[src/rtl/seq_alu_core.sv]
// seq_alu_core: multi-cycle unsigned ALU (add, sub, shift-add multiply,
// restoring divide) with a start/busy/done handshake and registered results.
//
// Handshake: a request is accepted on any rising edge where start=1 and
// busy=0; a, b and op are captured on that edge and never looked at again
// until the next acceptance. busy is high from the cycle after acceptance
// up to and including the cycle before done. done is a one-cycle pulse that
// coincides with result/carry/zero/div_by_zero taking their new values.
// Because busy is low during the done cycle, a new start there is accepted.
module seq_alu_core #(
  parameter int WIDTH = 4,
  parameter int CNT_W = $clog2(WIDTH + 1)
) (
  input  logic                 clk,
  input  logic                 rst_n,
  input  logic                 start,
  input  logic [1:0]           op,
  input  logic [WIDTH-1:0]     a,
  input  logic [WIDTH-1:0]     b,
  output logic [2*WIDTH-1:0]   result,
  output logic                 carry,
  output logic                 zero,
  output logic                 div_by_zero,
  output logic                 busy,
  output logic                 done,
  output logic [1:0]           fsm_state
);

  localparam logic [1:0] OP_ADD = 2'b00;
  localparam logic [1:0] OP_MUL = 2'b01;
  localparam logic [1:0] OP_SUB = 2'b10;
  localparam logic [1:0] OP_DIV = 2'b11;

  typedef enum logic [1:0] {
    S_IDLE = 2'd0,
    S_MUL  = 2'd1,
    S_DIV  = 2'd2
  } state_t;

  state_t               state_q, state_d;
  logic [CNT_W-1:0]     cnt_q, cnt_d;
  logic [WIDTH-1:0]     a_q, a_d, b_q, b_d;
  logic [1:0]           op_q, op_d;
  logic                 pend_q, pend_d;     // single-cycle op waiting to complete
  logic [2*WIDTH-1:0]   work_q, work_d;     // {hi, lo} iteration register
  logic [2*WIDTH-1:0]   result_q, result_d;
  logic                 carry_q, carry_d;
  logic                 zero_q, zero_d;
  logic                 dbz_q, dbz_d;
  logic                 busy_q, busy_d;
  logic                 done_q, done_d;

  logic                 accept;
  logic [WIDTH:0]       add_sum;
  logic [WIDTH:0]       sub_diff;
  logic [WIDTH:0]       mul_sum;
  logic [2*WIDTH-1:0]   mul_next;
  logic [WIDTH:0]       div_tmp;
  logic [WIDTH:0]       div_diff;
  logic [2*WIDTH-1:0]   div_next;

  // Datapath for one multiply / divide iteration and the single-cycle ops
  always_comb begin
    accept   = start && !busy_q;
    add_sum  = {1'b0, a_q} + {1'b0, b_q};
    sub_diff = {1'b0, a_q} - {1'b0, b_q};
    // Shift-add: multiplier sits in the low half and shifts out LSB first,
    // the partial product grows into the high half with its carry kept.
    mul_sum  = {1'b0, work_q[2*WIDTH-1:WIDTH]} + {1'b0, (work_q[0] ? a_q : {WIDTH{1'b0}})};
    mul_next = {mul_sum, work_q[WIDTH-1:1]};
    // Restoring division: high half is the partial remainder, low half the
    // dividend shifting out MSB first while quotient bits shift in.
    div_tmp  = work_q[2*WIDTH-1:WIDTH-1];
    div_diff = div_tmp - {1'b0, b_q};
    div_next = div_diff[WIDTH] ? {div_tmp[WIDTH-1:0], work_q[WIDTH-2:0], 1'b0}
                               : {div_diff[WIDTH-1:0], work_q[WIDTH-2:0], 1'b1};
  end

  // Next-state logic: accept, iterate, and finalise results on completion
  always_comb begin
    state_d  = state_q;
    cnt_d    = cnt_q;
    a_d      = a_q;
    b_d      = b_q;
    op_d     = op_q;
    pend_d   = pend_q;
    work_d   = work_q;
    result_d = result_q;
    carry_d  = carry_q;
    zero_d   = zero_q;
    dbz_d    = dbz_q;
    busy_d   = busy_q;
    done_d   = 1'b0;
    case (state_q)
      S_IDLE: begin
        if (pend_q) begin
          pend_d = 1'b0;
          busy_d = 1'b0;
          done_d = 1'b1;
          case (op_q)
            OP_ADD: begin
              result_d = {{(WIDTH-1){1'b0}}, add_sum};
              carry_d  = add_sum[WIDTH];
              dbz_d    = 1'b0;
            end
            OP_SUB: begin
              result_d = {{WIDTH{1'b0}}, sub_diff[WIDTH-1:0]};
              carry_d  = sub_diff[WIDTH];
              dbz_d    = 1'b0;
            end
            default: begin
              // Only divide-by-zero reaches here without iterating.
              result_d = {a_q, {WIDTH{1'b1}}};
              carry_d  = 1'b0;
              dbz_d    = 1'b1;
            end
          endcase
        end else if (accept) begin
          a_d    = a;
          b_d    = b;
          op_d   = op;
          busy_d = 1'b1;
          if (op == OP_MUL) begin
            state_d = S_MUL;
            cnt_d   = CNT_W'(WIDTH);
            work_d  = {{WIDTH{1'b0}}, b};
          end else if (op == OP_DIV && b != {WIDTH{1'b0}}) begin
            state_d = S_DIV;
            cnt_d   = CNT_W'(WIDTH);
            work_d  = {{WIDTH{1'b0}}, a};
          end else begin
            pend_d = 1'b1;
          end
        end
      end
      S_MUL, S_DIV: begin
        if (cnt_q != {CNT_W{1'b0}}) begin
          work_d = (state_q == S_MUL) ? mul_next : div_next;
          cnt_d  = cnt_q - CNT_W'(1);
        end else begin
          result_d = work_q;
          carry_d  = 1'b0;
          dbz_d    = 1'b0;
          busy_d   = 1'b0;
          done_d   = 1'b1;
          state_d  = S_IDLE;
        end
      end
      default: state_d = S_IDLE;
    endcase
    if (done_d) zero_d = (result_d == {(2*WIDTH){1'b0}});
  end

  // State and output registers; reset aborts any operation in flight
  always_ff @(posedge clk or negedge rst_n) begin
    if (!rst_n) begin
      state_q  <= S_IDLE;
      cnt_q    <= '0;
      a_q      <= '0;
      b_q      <= '0;
      op_q     <= '0;
      pend_q   <= 1'b0;
      work_q   <= '0;
      result_q <= '0;
      carry_q  <= 1'b0;
      zero_q   <= 1'b0;
      dbz_q    <= 1'b0;
      busy_q   <= 1'b0;
      done_q   <= 1'b0;
    end else begin
      state_q  <= state_d;
      cnt_q    <= cnt_d;
      a_q      <= a_d;
      b_q      <= b_d;
      op_q     <= op_d;
      pend_q   <= pend_d;
      work_q   <= work_d;
      result_q <= result_d;
      carry_q  <= carry_d;
      zero_q   <= zero_d;
      dbz_q    <= dbz_d;
      busy_q   <= busy_d;
      done_q   <= done_d;
    end
  end

  assign result      = result_q;
  assign carry       = carry_q;
  assign zero        = zero_q;
  assign div_by_zero = dbz_q;
  assign busy        = busy_q;
  assign done        = done_q;
  assign fsm_state   = state_q;

endmodule
[config.mk]
export PLATFORM = ihp-sg13g2
export DESIGN_NAME = seq_alu_core
export DESIGN_NICKNAME = d
export VERILOG_FILES = /design/src/rtl/seq_alu_core.sv
export SDC_FILE = /design/constraint.sdc
export NUM_CORES = 1
export LEC_CHECK = 0
export BUFFER_PORTS_ARGS = -buffer_cell sg13g2_buf_2
export CAP_MARGIN = 20
export CORE_UTILIZATION = 25
export CTS_CLUSTER_DIAMETER = 50
export DETAILED_ROUTE_END_ITERATION = 16
export PLACE_DENSITY = 0.5
export SLEW_MARGIN = 5
export SYNTH_ARGS = -nofsm -noshare
export SYNTH_HDL_FRONTEND = slang
export SYNTH_SLANG_ARGS = --single-unit
[constraint.sdc]
create_clock -name clk -period 1.7 [get_ports clk]
set_clock_uncertainty 0.1 [all_clocks]
set_input_delay 0.085 -clock clk [delete_from_list [all_inputs] [get_ports clk]]
set_output_delay 0.085 -clock clk [all_outputs]
set_load 0.02 [all_outputs]
After elaboration in Yosys (flattened, before gate mapping)
Cells that the tools add are included.
- reduce and logical (&&, ||, !) cells: 16
- bitwise operators: 1
- add/subtract/negate cells: 5
- muxes and demuxes: 42
- eq/ne operators: 12
- operators by type and width (cell ; count):
    $mux 8 ; 9
    $pmux 8 s2 ; 3
    $mux 3 ; 5
    $mux 1 ; 12
    $add 4x4->5 ; 2
    $mux 2 ; 5
    $ne 2x2->1 const B ; 5
    $pmux 1 s2 ; 5
    $reduce_and 3->1 ; 3
    $logic_not 8->1 ; 1
    $eq 2x2->1 const B ; 3
    $ne 3x3->1 const B ; 2
    $pmux 3 s2 ; 1
    $reduce_and 5->1 ; 1
    $sub 4x4->5 ; 1
    $sub 5x4->5 ; 1
    $eq 2x1->1 const B ; 2
    $logic_not 2->1 ; 2
    $mux 4 ; 1
    $pmux 2 s2 ; 1
    $reduce_and 4->1 ; 1
    $reduce_bool 4->1 ; 1
    $reduce_or 2->1 ; 2
    $reduce_bool 3->1 ; 1
    5 further kinds ; 6
- input port bits: 13
- logic and storage cells: 89
- register bits after elaboration: 37

Depth between registers and ports, before layout
Gate-level depths: netlist (run 1).
- word-level depth: 7
- depth in mapped cells: 8

Worst setup path after synthesis (run 1)
No wires, ideal clock.
- kind: register -> register
- start point: reg state_q[0] (netlist: fsm_state[0])
- end point: reg zero_q (netlist: zero)
- data required time: 1483 ps
- path slack: 318 ps
- period minus slack after synthesis: 1382 ps
- cell stages (with the launch flop): 8
- data arrival time: 1165 ps
- library setup time: 117 ps
- cells stage by stage: dfrbpq_1 > xor2_1 > and2_1 > buf_2 > a221oi_1 > and4_1 > and4_1 > a21o_1
- longest elaborated chain between the ends: 4
- elaborated cells on any way between the ends: 7
- those cells by class: eq/ne (2); mux (2); reduce/logical (3)
- RTL lines (element ; RTL line ; source):
    start, declared ; 40 ; state_t state_q, state_d;
    start signal, assigned ; 171 ; state_q <= state_d;
    $eq 2x1->1 or $eq 2x2->1 (tied branches) ; 94 ; case (state_q)
    $reduce_or 2->1 ; 94 ;
    $pmux 8 s2 ; 94 ;
    $logic_not 8->1 ; 151 ; if (done_d) zero_d = (result_d == {(2*WIDTH){1'b0}});
    end signal, assigned ; 180 ; zero_q <= zero_d;
    end, declared ; 48 ; logic zero_q, zero_d;
Several ways; a longest one is shown, not always the timed one.
A chain may end at the register's enable or synchronous reset.

Worst setup path in the final report (run 1)
- start point: reg b_q[1]
- end point: reg work_q[0]
- longest elaborated chain between the ends: 5
- RTL lines (element ; RTL line ; source):
    start, declared ; 42 ; logic [WIDTH-1:0] a_q, a_d, b_q, b_d;
    start signal, assigned ; 160 ; b_q <= '0;
    start signal, assigned ; 174 ; b_q <= b_d;
    $sub 5x4->5 ; 74 ; div_diff = div_tmp - {1'b0, b_q};
    $mux 8 ; 75 ; div_next = div_diff[WIDTH] ? {div_tmp[WIDTH-1:0], work_q[WIDTH-2:0], 1'b0}
    $mux 8 ; 138 ; work_d = (state_q == S_MUL) ? mul_next : div_next;
    $mux 8 ; 137 ; if (cnt_q != {CNT_W{1'b0}}) begin
    $pmux 8 s2 ; 94 ;
    end signal, assigned ; 177 ; work_q <= work_d;
    end, declared ; 45 ; logic [2*WIDTH-1:0] work_q, work_d;
Every way passes these cells. The select of a mux whose other input is x is not followed.

==> key figures, run 1 <==
Drt
  – Metal4 routed WL: between 400 and 500 um
  – 1st-iter DRT viols: 211
  – Drt first pass iters: 4
  – Wire per inst: approximately 28 um
  – Metal2 wire length: 6.01 mm
  – Via count: between 2000 and 3000
  – Metal3 routed WL: around 6.2 mm
  – Residual DRC: 0
  – Routed WL: between 10 and 15 mm
  – Final ANT Viol Nets: 0
  – Vias/cell: 6.64

Logic synthesis
  – Share of the synthesized area in the top cell type: 34.6%
  – Syn Area/Cell: 13.8 um^2
  – Cell with the most instances after synthesis: o21ai_1
  – Biggest area consumer among synthesized cells: dfrbpq_1
  – Synth Instances: around 380
  – Ranking of synthesized cells by area: dfrbpq_1 35%, o21ai_1 6.8%, nand2_1 4.8%
  – Synth cell count leaders: 39 x o21ai_1, 37 x dfrbpq_1, 35 x nand2_1, 28 x inv_1, 25 x nor2_1
  – Top_reg_cell synth: dfrbpq_1
  – Netlist cell types: 36
  – Syn nets: 394
  – Synth Cell Area: around 5200 um^2
  – Sequential share of the synthesized area: between 30% and 40%
  – Yosys reg bits: 37
  – Syn. warnings: 1

Hold path
  – Min-delay worst type: input pin to flop

Clock network
  – Worst-case clock buffer depth: 2
  – Clock tree from TritonCTS: built
  – Worst skew pair latency: 0.17 ns
  – CTS Buf Count: 9
  – H-tree depth: 3
  – CTS sink count: 37
  – Reg clk slew, reported paths: ~0.030 ns
  – Root buf cell: buf_8

Run status
  – Status: complete, no violations

Global route
  – Tot GR Track Use: under 10%
  – First-pass GRT wire length: 19.7 mm
  – Number of global-route vias before repair: about 3000
  – GRT overflow: 0
  – Largest net degree at the start of global routing: 9
  – Initial antenna violation count: 0

Timing
  – Final Hold Violating Endpoints: 0
  – Min Hold Slack: approximately 0.029 ns
  – Final Slew Violations: 0
  – Endpoints failing setup: 0
  – Fin crit share: approximately 94%
  – Max-fanout violation count: 0
  – Crit path time final: between 1.5 and 2 ns
  – Fmax: around 0.63 GHz
  – Max-slew headroom: 87.9%
  – Setup TNS Final: 0 ns
  – Tightest Pin Transition: between 0.3 and 0.4 ns

Finish
  – Area grow syn2layout: 13.1%
  – FILL cells: around 1400
  – Register area: 1810 um^2
  – Finished Layout Cells: approximately 450
  – Design Area, Final: 5930 um^2
  – Layout cell share with drive strength beyond 1: a little under an eighth
  – Multi-input logic area: 2980 um^2
  – ANT cells: 0
  – Nets@finish: 460

Floorplanning
  – Die Height: 180 um
  – Tap Count: 0
  – # IOs: 28
  – Core Region: a little over 20000 um^2
  – Initial core utilization: roughly a quarter
  – Cell Rows: 37
  – Total die area: between 30000 and 40000 um^2
  – Die Wd: approximately 180 um

Place
  – DP HPWL: between 10 and 15 mm
  – Port Buffers: 27
  – Post-DP Area: 5550 um^2
  – Dpl cells: between 400 and 500
  – Gp weighted congestion: 0.524

Worst setup path
  – CP endpoint kind: flop
  – Setup CP Type: flop to flop
  – CP required: between 1.5 and 2 ns
  – CP max FO: 8
  – Kind of start point of the critical path: flop
  – Worst EP arrival: ~1.5 ns

Flow run
  – Max-cap viol count: 0

Pwr
  – Total power: about 5 mW
  – Leakage: 918 nW
  – PwrDens: roughly 860 nW/um^2
  – Max IR drop VDD: 5.24 mV
final cells by class:
type / count / share of cell area, %
Clock inverter: 3 / 0.275
Clock buffer: 9 / 3.58
Timing Repair Buffer: 83 / 12.5
Multi-Input combinational cell: 286 / 50.2
Inverter: 30 / 2.82
Sequential cell: 37 / 30.6
sequential cells by signal, indices dropped and copies added, names as in the netlist:
| name | count |
|---|---|
| pend_q | 1 |
| work_q | 8 |
| a_q | 4 |
| b_q | 4 |
| busy | 1 |
| carry | 1 |
| op_q | 2 |
| zero | 1 |
| cnt_q | 3 |
| div_by_zero | 1 |
| done | 1 |
| result | 8 |
| fsm_state | 2 |
per-stage QoR:
stage	setup slack, ns	utilization (%)
final	0.104	29.3
after global placement	0.109	27.5
after detailed placement	0.132	27.5
after floorplan	0.318	-
after CTS	0.0253	29.2
after global routing	-0.0287	29.3
cell families (layout without fill, tap and decap cells):
kind of cell	after synthesis	in the layout	share of synthesized area, %
AO/OA/AOI/OAI	101	101	20.3
XOR/XNOR	13	13	3.60
buffers and inverters	58	125	8.69
flip-flops	37	37	34.6
multiplexers	13	13	4.54
AND/OR/NAND/NOR	159	159	28.3
repair_timing:
item,in CTS,in global routing
endpoints found under the setup margin,0,5
hold endpoints to repair,8,0
resized for setup,0,3
setup buffers,0,1
hold buffers,8,0
final timing paths:
kind	to	cells after the start	slack, ns	start
max	work_q[0]	7	0.10	b_q[1]
min	b_q[0]	2	0.03	b[0]
max reg2reg	work_q[0]	7	0.10	b_q[1]
min reg2reg	result[6]	2	0.20	result[6]
max in group asynchronous	result[6]	3	0.99	rst_n
min in group asynchronous	pend_q	1	0.04	rst_n
worst max-delay path, cell delays in order, from the launching register on:
cell and delay (ns):
dfrbpq_1 0.26, buf_4 0.16, nor2b_1 0.15, a221oi_1 0.14
and4_1 0.15, o21ai_1 0.20, nand3_1 0.19, a22oi_1 0.11
cell usage in the layout (no fill, tap or decap), drive strengths merged:
cell / Yosys / layout
buf: 28 / 84
o21ai: 39 / 39
dfrbpq: 37 / 37
nand2: 35 / 35
inv: 30 / 33
nor2: 25 / 25
a21oi: 21 / 21
a22oi: 16 / 16
nor3: 15 / 15
nand3: 13 / 13
nand4: 13 / 13
a21o: 13 / 13
nor2b: 13 / 13
mux2: 13 / 13
a221oi: 12 / 12
nand2b: 11 / 11
xnor2: 8 / 8
dlygate4sd3: 0 / 8
and2: 7 / 7
nand3b: 7 / 7
xor2: 5 / 5
and4: 5 / 5
nor4: 5 / 5
or4: 4 / 4
or2: 3 / 3
or3: 2 / 2
and3: 1 / 1
routing by layer:
| layer | GRT usage [%] | share of wire (%) | vias to the layer above |
|---|---|---|---|
| Metal1 | - | - | 1516 |
| Metal2 | 12.4 | 47 | 1372 |
| Metal4 | 0.126 | 3.6 | 4 |
| Metal5 | 0 | 0.20 | - |
| Metal3 | 9.57 | 49 | 82 |
where the power goes:
| group | internal [mW] | switching, mW |
|---|---|---|
| registers | 1.69 | 0.275 |
| clock network | 0.393 | 0.244 |
| logic | 1.03 | 1.48 |
(Power assumes the default switching activity.)
==> run 2: changes to the inputs <==
==> constraint.sdc (replaced) <==
create_clock -name clk -period 1.6 [get_ports clk]
set_clock_uncertainty 0.1 [all_clocks]
set_input_delay 0.08 -clock clk [delete_from_list [all_inputs] [get_ports clk]]
set_output_delay 0.08 -clock clk [all_outputs]
set_load 0.02 [all_outputs]
==> key figures, run 2 (synthesis results as in run 1) <==
Run status
  – Status: complete, no violations

Timing
  – Unrepaired setup endpoints after global routing: no
  – Endpoints failing setup: 0 (unchanged)
  – Fin crit share: between 90 and 100%
  – Crit path time final: between 1.5 and 2 ns
  – Max-slew headroom: 87.1% (-0.85 points)
  – Max-fanout violation count: 0 (unchanged)
  – Setup TNS Final: 0 ns (unchanged)
  – Fmax: 0.643 GHz
  – Final Slew Violations: 0 (unchanged)
  – Final Hold Violating Endpoints: 0 (unchanged)
  – Tightest Pin Transition: 0.324 ns (+0.0213 ns)

Finish
  – Commonest cells after routing, fill and taps aside: 53 x buf_1, 39 x o21ai_1, 35 x nand2_1, 35 x dfrbpq_1, 34 x buf_2
  – Design Area, Final: 6080 um^2 (+2.6%)
  – Layout cell share with drive strength beyond 1: 12.3% (+0.45 points)
  – Multi-input logic area: 2980 um^2 (unchanged)
  – FILL cells: 1406 (+2.3%)
  – Post-layout util: 30.1% (+0.77 points)
  – Register area: 1820 um^2 (+0.20%)
  – Commonest non-fill, non-tap cell in the layout: buf_1
  – Area grow syn2layout: 16.1%
  – ANT cells: 0 (unchanged)
  – Nets@finish: 476 (+3.5%)

Place
  – Post-DP Area: 5610 um^2 (+1.1%)
  – DP HPWL: 10.6 mm (+5.0%)
  – Gp weighted congestion: 0.519 (-0.96%)
  – Port Buffers: 27 (unchanged)

Global route
  – GRT overflow: 0 (unchanged)
  – First-pass GRT wire length: 20.4 mm (+3.7%)
  – GR peak layer: Metal2
  – Tot GR Track Use: 5.69% (+0.24 points)
  – Number of global-route vias before repair: 3042 (+1.5%)
  – Initial antenna violation count: 0 (unchanged)
  – Metal2 Use GR: 12.7% (+0.29 points)
  – Metal3 usage: 10.3% (+0.72 points)
  – Largest net degree at the start of global routing: 9 (unchanged)
  – GR Util Metal4: 0% (-0.13 points)

Floorplanning
  – Cell Rows: 37 (unchanged)
  – Total die area: 32300 um^2 (unchanged)
  – Initial core utilization: 25.9% (unchanged)
  – Die Wd: 180 um (unchanged)
  – # IOs: 28 (unchanged)
  – Tap Count: 0 (unchanged)
  – Die Height: 180 um (unchanged)
  – Core Region: 20200 um^2 (unchanged)

Clock network
  – Clock tree from TritonCTS: built
  – CTS sink count: 37 (unchanged)
  – Reg clk slew, reported paths: 0.03 ns (about the same)
  – Worst skew pair latency: 0.18 ns (about the same)
  – Worst-case clock buffer depth: 2 (unchanged)
  – H-tree depth: 3 (unchanged)
  – CTS Buf Count: 9 (unchanged)
  – Root buf cell: buf_8

Drt
  – Wire per inst: 28.5 um (+0.17%)
  – 1st-iter DRT viols: 183 (-13%)
  – Vias/cell: 6.50 (-2.0%)
  – Drt first pass iters: 4 (unchanged)
  – Residual DRC: 0 (unchanged)
  – Routed WL: 13.2 mm (+3.7%)
  – Via count: 3018 (+1.5%)
  – Final ANT Viol Nets: 0 (unchanged)

Worst setup path
  – CP required: 1.53 ns (-0.11 ns)
  – CP endpoint kind: flop
  – Worst reg-to-reg path cell count: 7 (unchanged)
  – CP max FO: 8 (unchanged)
  – Kind of start point of the critical path: input pin
  – Setup CP Type: input pin to flop
  – Worst EP arrival: 1.49 ns (-0.05 ns)

Hold path
  – Min-delay worst type: input pin to async pin

Pwr
  – Leakage: 902 nW (-1.8%)
  – Max IR drop VDD: 10.3 mV (+96%)
  – PwrDens: 910 nW/um^2 (+5.5%)

Flow run
  – Max-cap viol count: 0 (unchanged)
-- run 2: cell count changes in the layout (fill, tap and decap cells not counted), sizes merged --
cell | previous run | this run
buf | 84 | 98
dlygate4sd3 | 8 | 10
-- run 2: report_power, final --
part           switching (mW)  internal [mW]  total, mW
logic                    1.60           1.16       2.76
clock network           0.262          0.418      0.681
registers               0.289           1.81       2.09
-- run 2: final cells by class --
type / instances / share of cell area, %
inverters: 30 / 2.74
clock inverters: 3 / 0.268
multi-input cells: 286 / 48.9
repair buffers: 99 / 14.7
flip-flops and latches: 37 / 29.9
clock buffers: 9 / 3.49
-- run 2: path summary, 6_finish.rpt --
path                                   start            to  slack (ns)
worst min-delay path                   rst_n      cnt_q[2]        0.07
worst max-delay path                    b[2]     work_q[6]        0.05
worst min register to register     result[5]     result[5]        0.20
max in group asynchronous              rst_n        a_q[1]        0.89
worst max register to register  fsm_state[1]          zero        0.11
min in group clk                       start  fsm_state[0]        0.17
-- run 2: through the flow --
stage / std cells / setup slack (ns) / hold slack, ns / power, mW
global route: 464 / 0.00279 / 0.0616 / 5.95
finish: 464 / 0.0454 / 0.0687 / 5.54
detailed placement: 435 / 0.0193 / 0.153 / 4.77
floorplan: 381 / 0.218 / 0.0756 / 3.97
CTS: 456 / 0.0128 / 0.00745 / 5.48
global placement: 435 / 0.0288 / 0.151 / 4.74
-- run 2: repair_timing --
| item | CTS | global route |
|---|---|---|
| endpoints found under the setup margin | 0 | 6 |
| gates resized for setup | 0 | 8 |
| hold buffers | 9 | 1 |
| setup buffers | 0 | 7 |
| hold endpoints to repair | 9 | 1 |
-- run 2: critical path, cell delays in order --
cell and delay [ns]:
dlygate4sd3_1 0.37, buf_2 0.09, nor4_1 0.20, a21oi_2 0.15, a22oi_1 0.16, buf_2 0.17, nand2_1 0.09, and4_1 0.10
a221oi_1 0.08
-- run 2: metal layers --
layer | vias to the layer above | routed length [um]
Metal1 | 1545 | -
Metal2 | 1397 | 6170
Metal3 | 76 | 6520
Metal4 | 0 | 520
Metal5 | - | 0
==> run 3: changes to the inputs <==
--- a/config.mk
+++ b/config.mk
@@ -7,10 +7,10 @@
 export LEC_CHECK = 0
 export BUFFER_PORTS_ARGS = -buffer_cell sg13g2_buf_2
 export CAP_MARGIN = 20
-export CORE_UTILIZATION = 25
+export CORE_UTILIZATION = 55
 export CTS_CLUSTER_DIAMETER = 50
 export DETAILED_ROUTE_END_ITERATION = 16
-export PLACE_DENSITY = 0.5
+export PLACE_DENSITY = 0.85
 export SLEW_MARGIN = 5
 export SYNTH_ARGS = -nofsm -noshare
 export SYNTH_HDL_FRONTEND = slang
==> key figures, run 3 (synthesis results as in run 1) <==
Drt
  – Drt first pass iters: 5 (+1)
  – Final ANT Viol Nets: 0 (unchanged)
  – Residual DRC: 0 (unchanged)
  – Top Layer Used: Metal5
  – Via count: 3154 (+4.5%)
  – 1st-iter DRT viols: 367 (+100%)
  – Metal2 wire length: 5.60 mm (-9.3%)
  – Routed WL: 11.5 mm (-13%)
  – Metal3 routed WL: 4.71 mm (-28%)
  – Vias/cell: 6.95 (+6.8%)
  – Metal4 routed WL: 1.23 mm (+140%)
  – Wire per inst: 25.4 um (-11%)

Floorplanning
  – Cell Rows: 25 (-32%)
  – Die Wd: 133 um (-26%)
  – Initial core utilization: 57.2% (+31 points)
  – # IOs: 28 (unchanged)
  – Total die area: 17600 um^2 (-46%)
  – Die Height: 133 um (-26%)
  – Core Region: 9160 um^2 (-55%)
  – Tap Count: 0 (unchanged)

Timing
  – Min Hold Slack: 0.0844 ns (+0.0157 ns)
  – Tightest Pin Transition: 0.293 ns (-0.0303 ns)
  – Crit path time final: 1.50 ns (-0.0532 ns)
  – Final Slew Violations: 0 (unchanged)
  – Final Hold Violating Endpoints: 0 (unchanged)
  – Max-fanout violation count: 0 (unchanged)
  – Fin crit share: 93.8% (-3.3 points)
  – Fmax: 0.666 GHz (+3.5%)
  – Setup TNS Final: 0 ns (unchanged)
  – Post-route setup slack: 0.0986 ns (+0.0532 ns)
  – Max-slew headroom: 88.3% (+1.2 points)
  – Endpoints failing setup: 0 (unchanged)

Clock network
  – Clock tree from TritonCTS: built
  – Root buf cell: buf_4
  – Reg clk slew, reported paths: 0.04 ns (about the same)
  – Worst-case clock buffer depth: 2 (unchanged)
  – Worst skew pair latency: 0.23 ns (+0.05 ns)
  – CTS sink count: 37 (unchanged)
  – CTS Buf Count: 9 (unchanged)
  – H-tree depth: 3 (unchanged)

Worst setup path
  – Worst path cell trace: buf_1 -> a21o_1 -> a221oi_1 -> or4_1 -> nand4_1 -> and4_1 -> a221oi_1
  – CP required: 1.58 ns (+0.05 ns)
  – Levels on crit path: 7 (-2)
  – CP max stage delay: 0.23 ns (-0.14 ns)
  – CP endpoint kind: flop
  – Delay-heaviest family, CP: compound AO/OA/AOI/OAI gates
  – Most Frequent Cell on Critical Path: a221oi_1
  – Kind of start point of the critical path: flop
  – CP max-delay cell: dfrbpq_1
  – Worst reg-to-reg path cell count: 7 (unchanged)
  – Worst EP arrival: 1.48 ns (about the same)
  – Setup CP Type: flop to flop
  – CP max FO: 8 (unchanged)
  – Buf/Inv on CP: 1 (-2)

Finish
  – Commonest cells after routing, fill and taps aside: 50 x buf_1, 39 x o21ai_1, 37 x dfrbpq_1, 35 x nand2_1, 31 x inv_1
  – FILL cells: 488 (-65%)
  – Commonest non-fill, non-tap cell in the layout: buf_1
  – Nets@finish: 466 (-2.1%)
  – Area grow syn2layout: 12.8%
  – Finished Layout Cells: 454 (-2.2%)
  – Layout cell share with drive strength beyond 1: 10.6% (-1.7 points)
  – ANT cells: 0 (unchanged)

Pwr
  – Leakage: 231 nW (-74%)
  – Switching part of the total: 39.6% (+0.69 points)
  – P_sw: 2.03 mW (-5.9%)
  – Total power: 5.12 mW (-7.6%)
  – Gate power share: 51.1% (+1.2 points)
  – PwrDens: 866 nW/um^2 (-4.9%)
  – Clock power share: 8.4% (-3.9 points)
  – Sequential share of power: 40.6% (+2.8 points)
  – P_int: 3.09 mW (-8.6%)
  – Max IR drop VDD: 10.2 mV (-0.84%)

Place
  – DP HPWL: 9.02 mm (-15%)
  – Dpl cells: 430 (-1.1%)
  – Port Buffers: 27 (unchanged)
  – Gp weighted congestion: 0.472 (-9.0%)
  – Pre-CTS setup slack: 0.129 ns (+0.110 ns)

Global route
  – GRT overflow: 0 (unchanged)
  – Initial antenna violation count: 0 (unchanged)
  – Tot GR Track Use: 9.29% (+3.6 points)
  – First-pass GRT wire length: 18.6 mm (-8.8%)
  – Number of global-route vias before repair: 2896 (-4.8%)
  – Largest net degree at the start of global routing: 9 (unchanged)

Flow run
  – Max-cap viol count: 0 (unchanged)

Hold path
  – Min-delay worst type: input pin to flop
  – Hold path cells: 5

Run status
  – Status: complete, no violations
==> run 3: cell types whose count changed in the layout (fill, tap and decap cells not counted), sizes merged <==
cell	before	now
dlygate4sd3	10	11
buf	98	87
==> run 3: area by class of cell <==
type / count / area, um^2 / share of cell area (%)
repair buffers: 89 / 797 / 13.5
clock buffers: 9 / 131 / 2.21
clock inverters: 3 / 16.3 / 0.276
inverters: 30 / 167 / 2.82
flip-flops and latches: 37 / 1810 / 30.7
multi-input cells: 286 / 2990 / 50.6
==> run 3: timing repair <==
| action | CTS | global route |
|---|---|---|
| endpoints found under the setup margin | 0 | 4 |
| hold buffers | 11 | 0 |
| resized for setup | 0 | 2 |
| setup buffers | 0 | 1 |
| endpoints found under the hold margin | 12 | 0 |
==> run 3: worst min-delay path, delay by kind of cell <==
kind	cells	cell delay [ns]
and+or+nand+nor	2	0.11
AOI/OAI and AO/OA	1	0.08
buffers and inverters	2	0.11
==> run 3: through the flow <==
step / util, % / area (um^2)
floorplan: - / 5240
global placement: 60.7 / 5560
detailed placement: 60.7 / 5560
CTS: 64.3 / 5890
global route: 64.5 / 5910
finish: 64.5 / 5910
==> run 3: routing by layer <==
| layer | global-route usage (%) | vias to the layer above |
|---|---|---|
| Metal1 | - | 1524 |
| Metal5 | 0 | - |
| Metal3 | 12.7 | 224 |
| Metal4 | 0.857 | 6 |
| Metal2 | 25.4 | 1400 |
==> run 3: final timing paths <==
check	from	slack [ns]	to
min in group asynchronous	rst_n	0.31	fsm_state[0]
max in group asynchronous	rst_n	0.53	work_q[5]
hold / removal	start	0.08	fsm_state[0]
setup reg to reg	a_q[0]	0.1	work_q[6]
hold reg to reg	result[5]	0.20	result[5]
setup / recovery	a_q[0]	0.1	work_q[6]
==> run 3: power by group through the flow <==
stage	sequential, mW	combinational (mW)	clock [mW]
floorplan	2.04	1.93	0
global placement	2.07	2.46	0
detailed placement	2.09	2.54	0
CTS	2.07	2.57	0.430
global route	2.12	2.89	0.475
finish	2.08	2.61	0.429
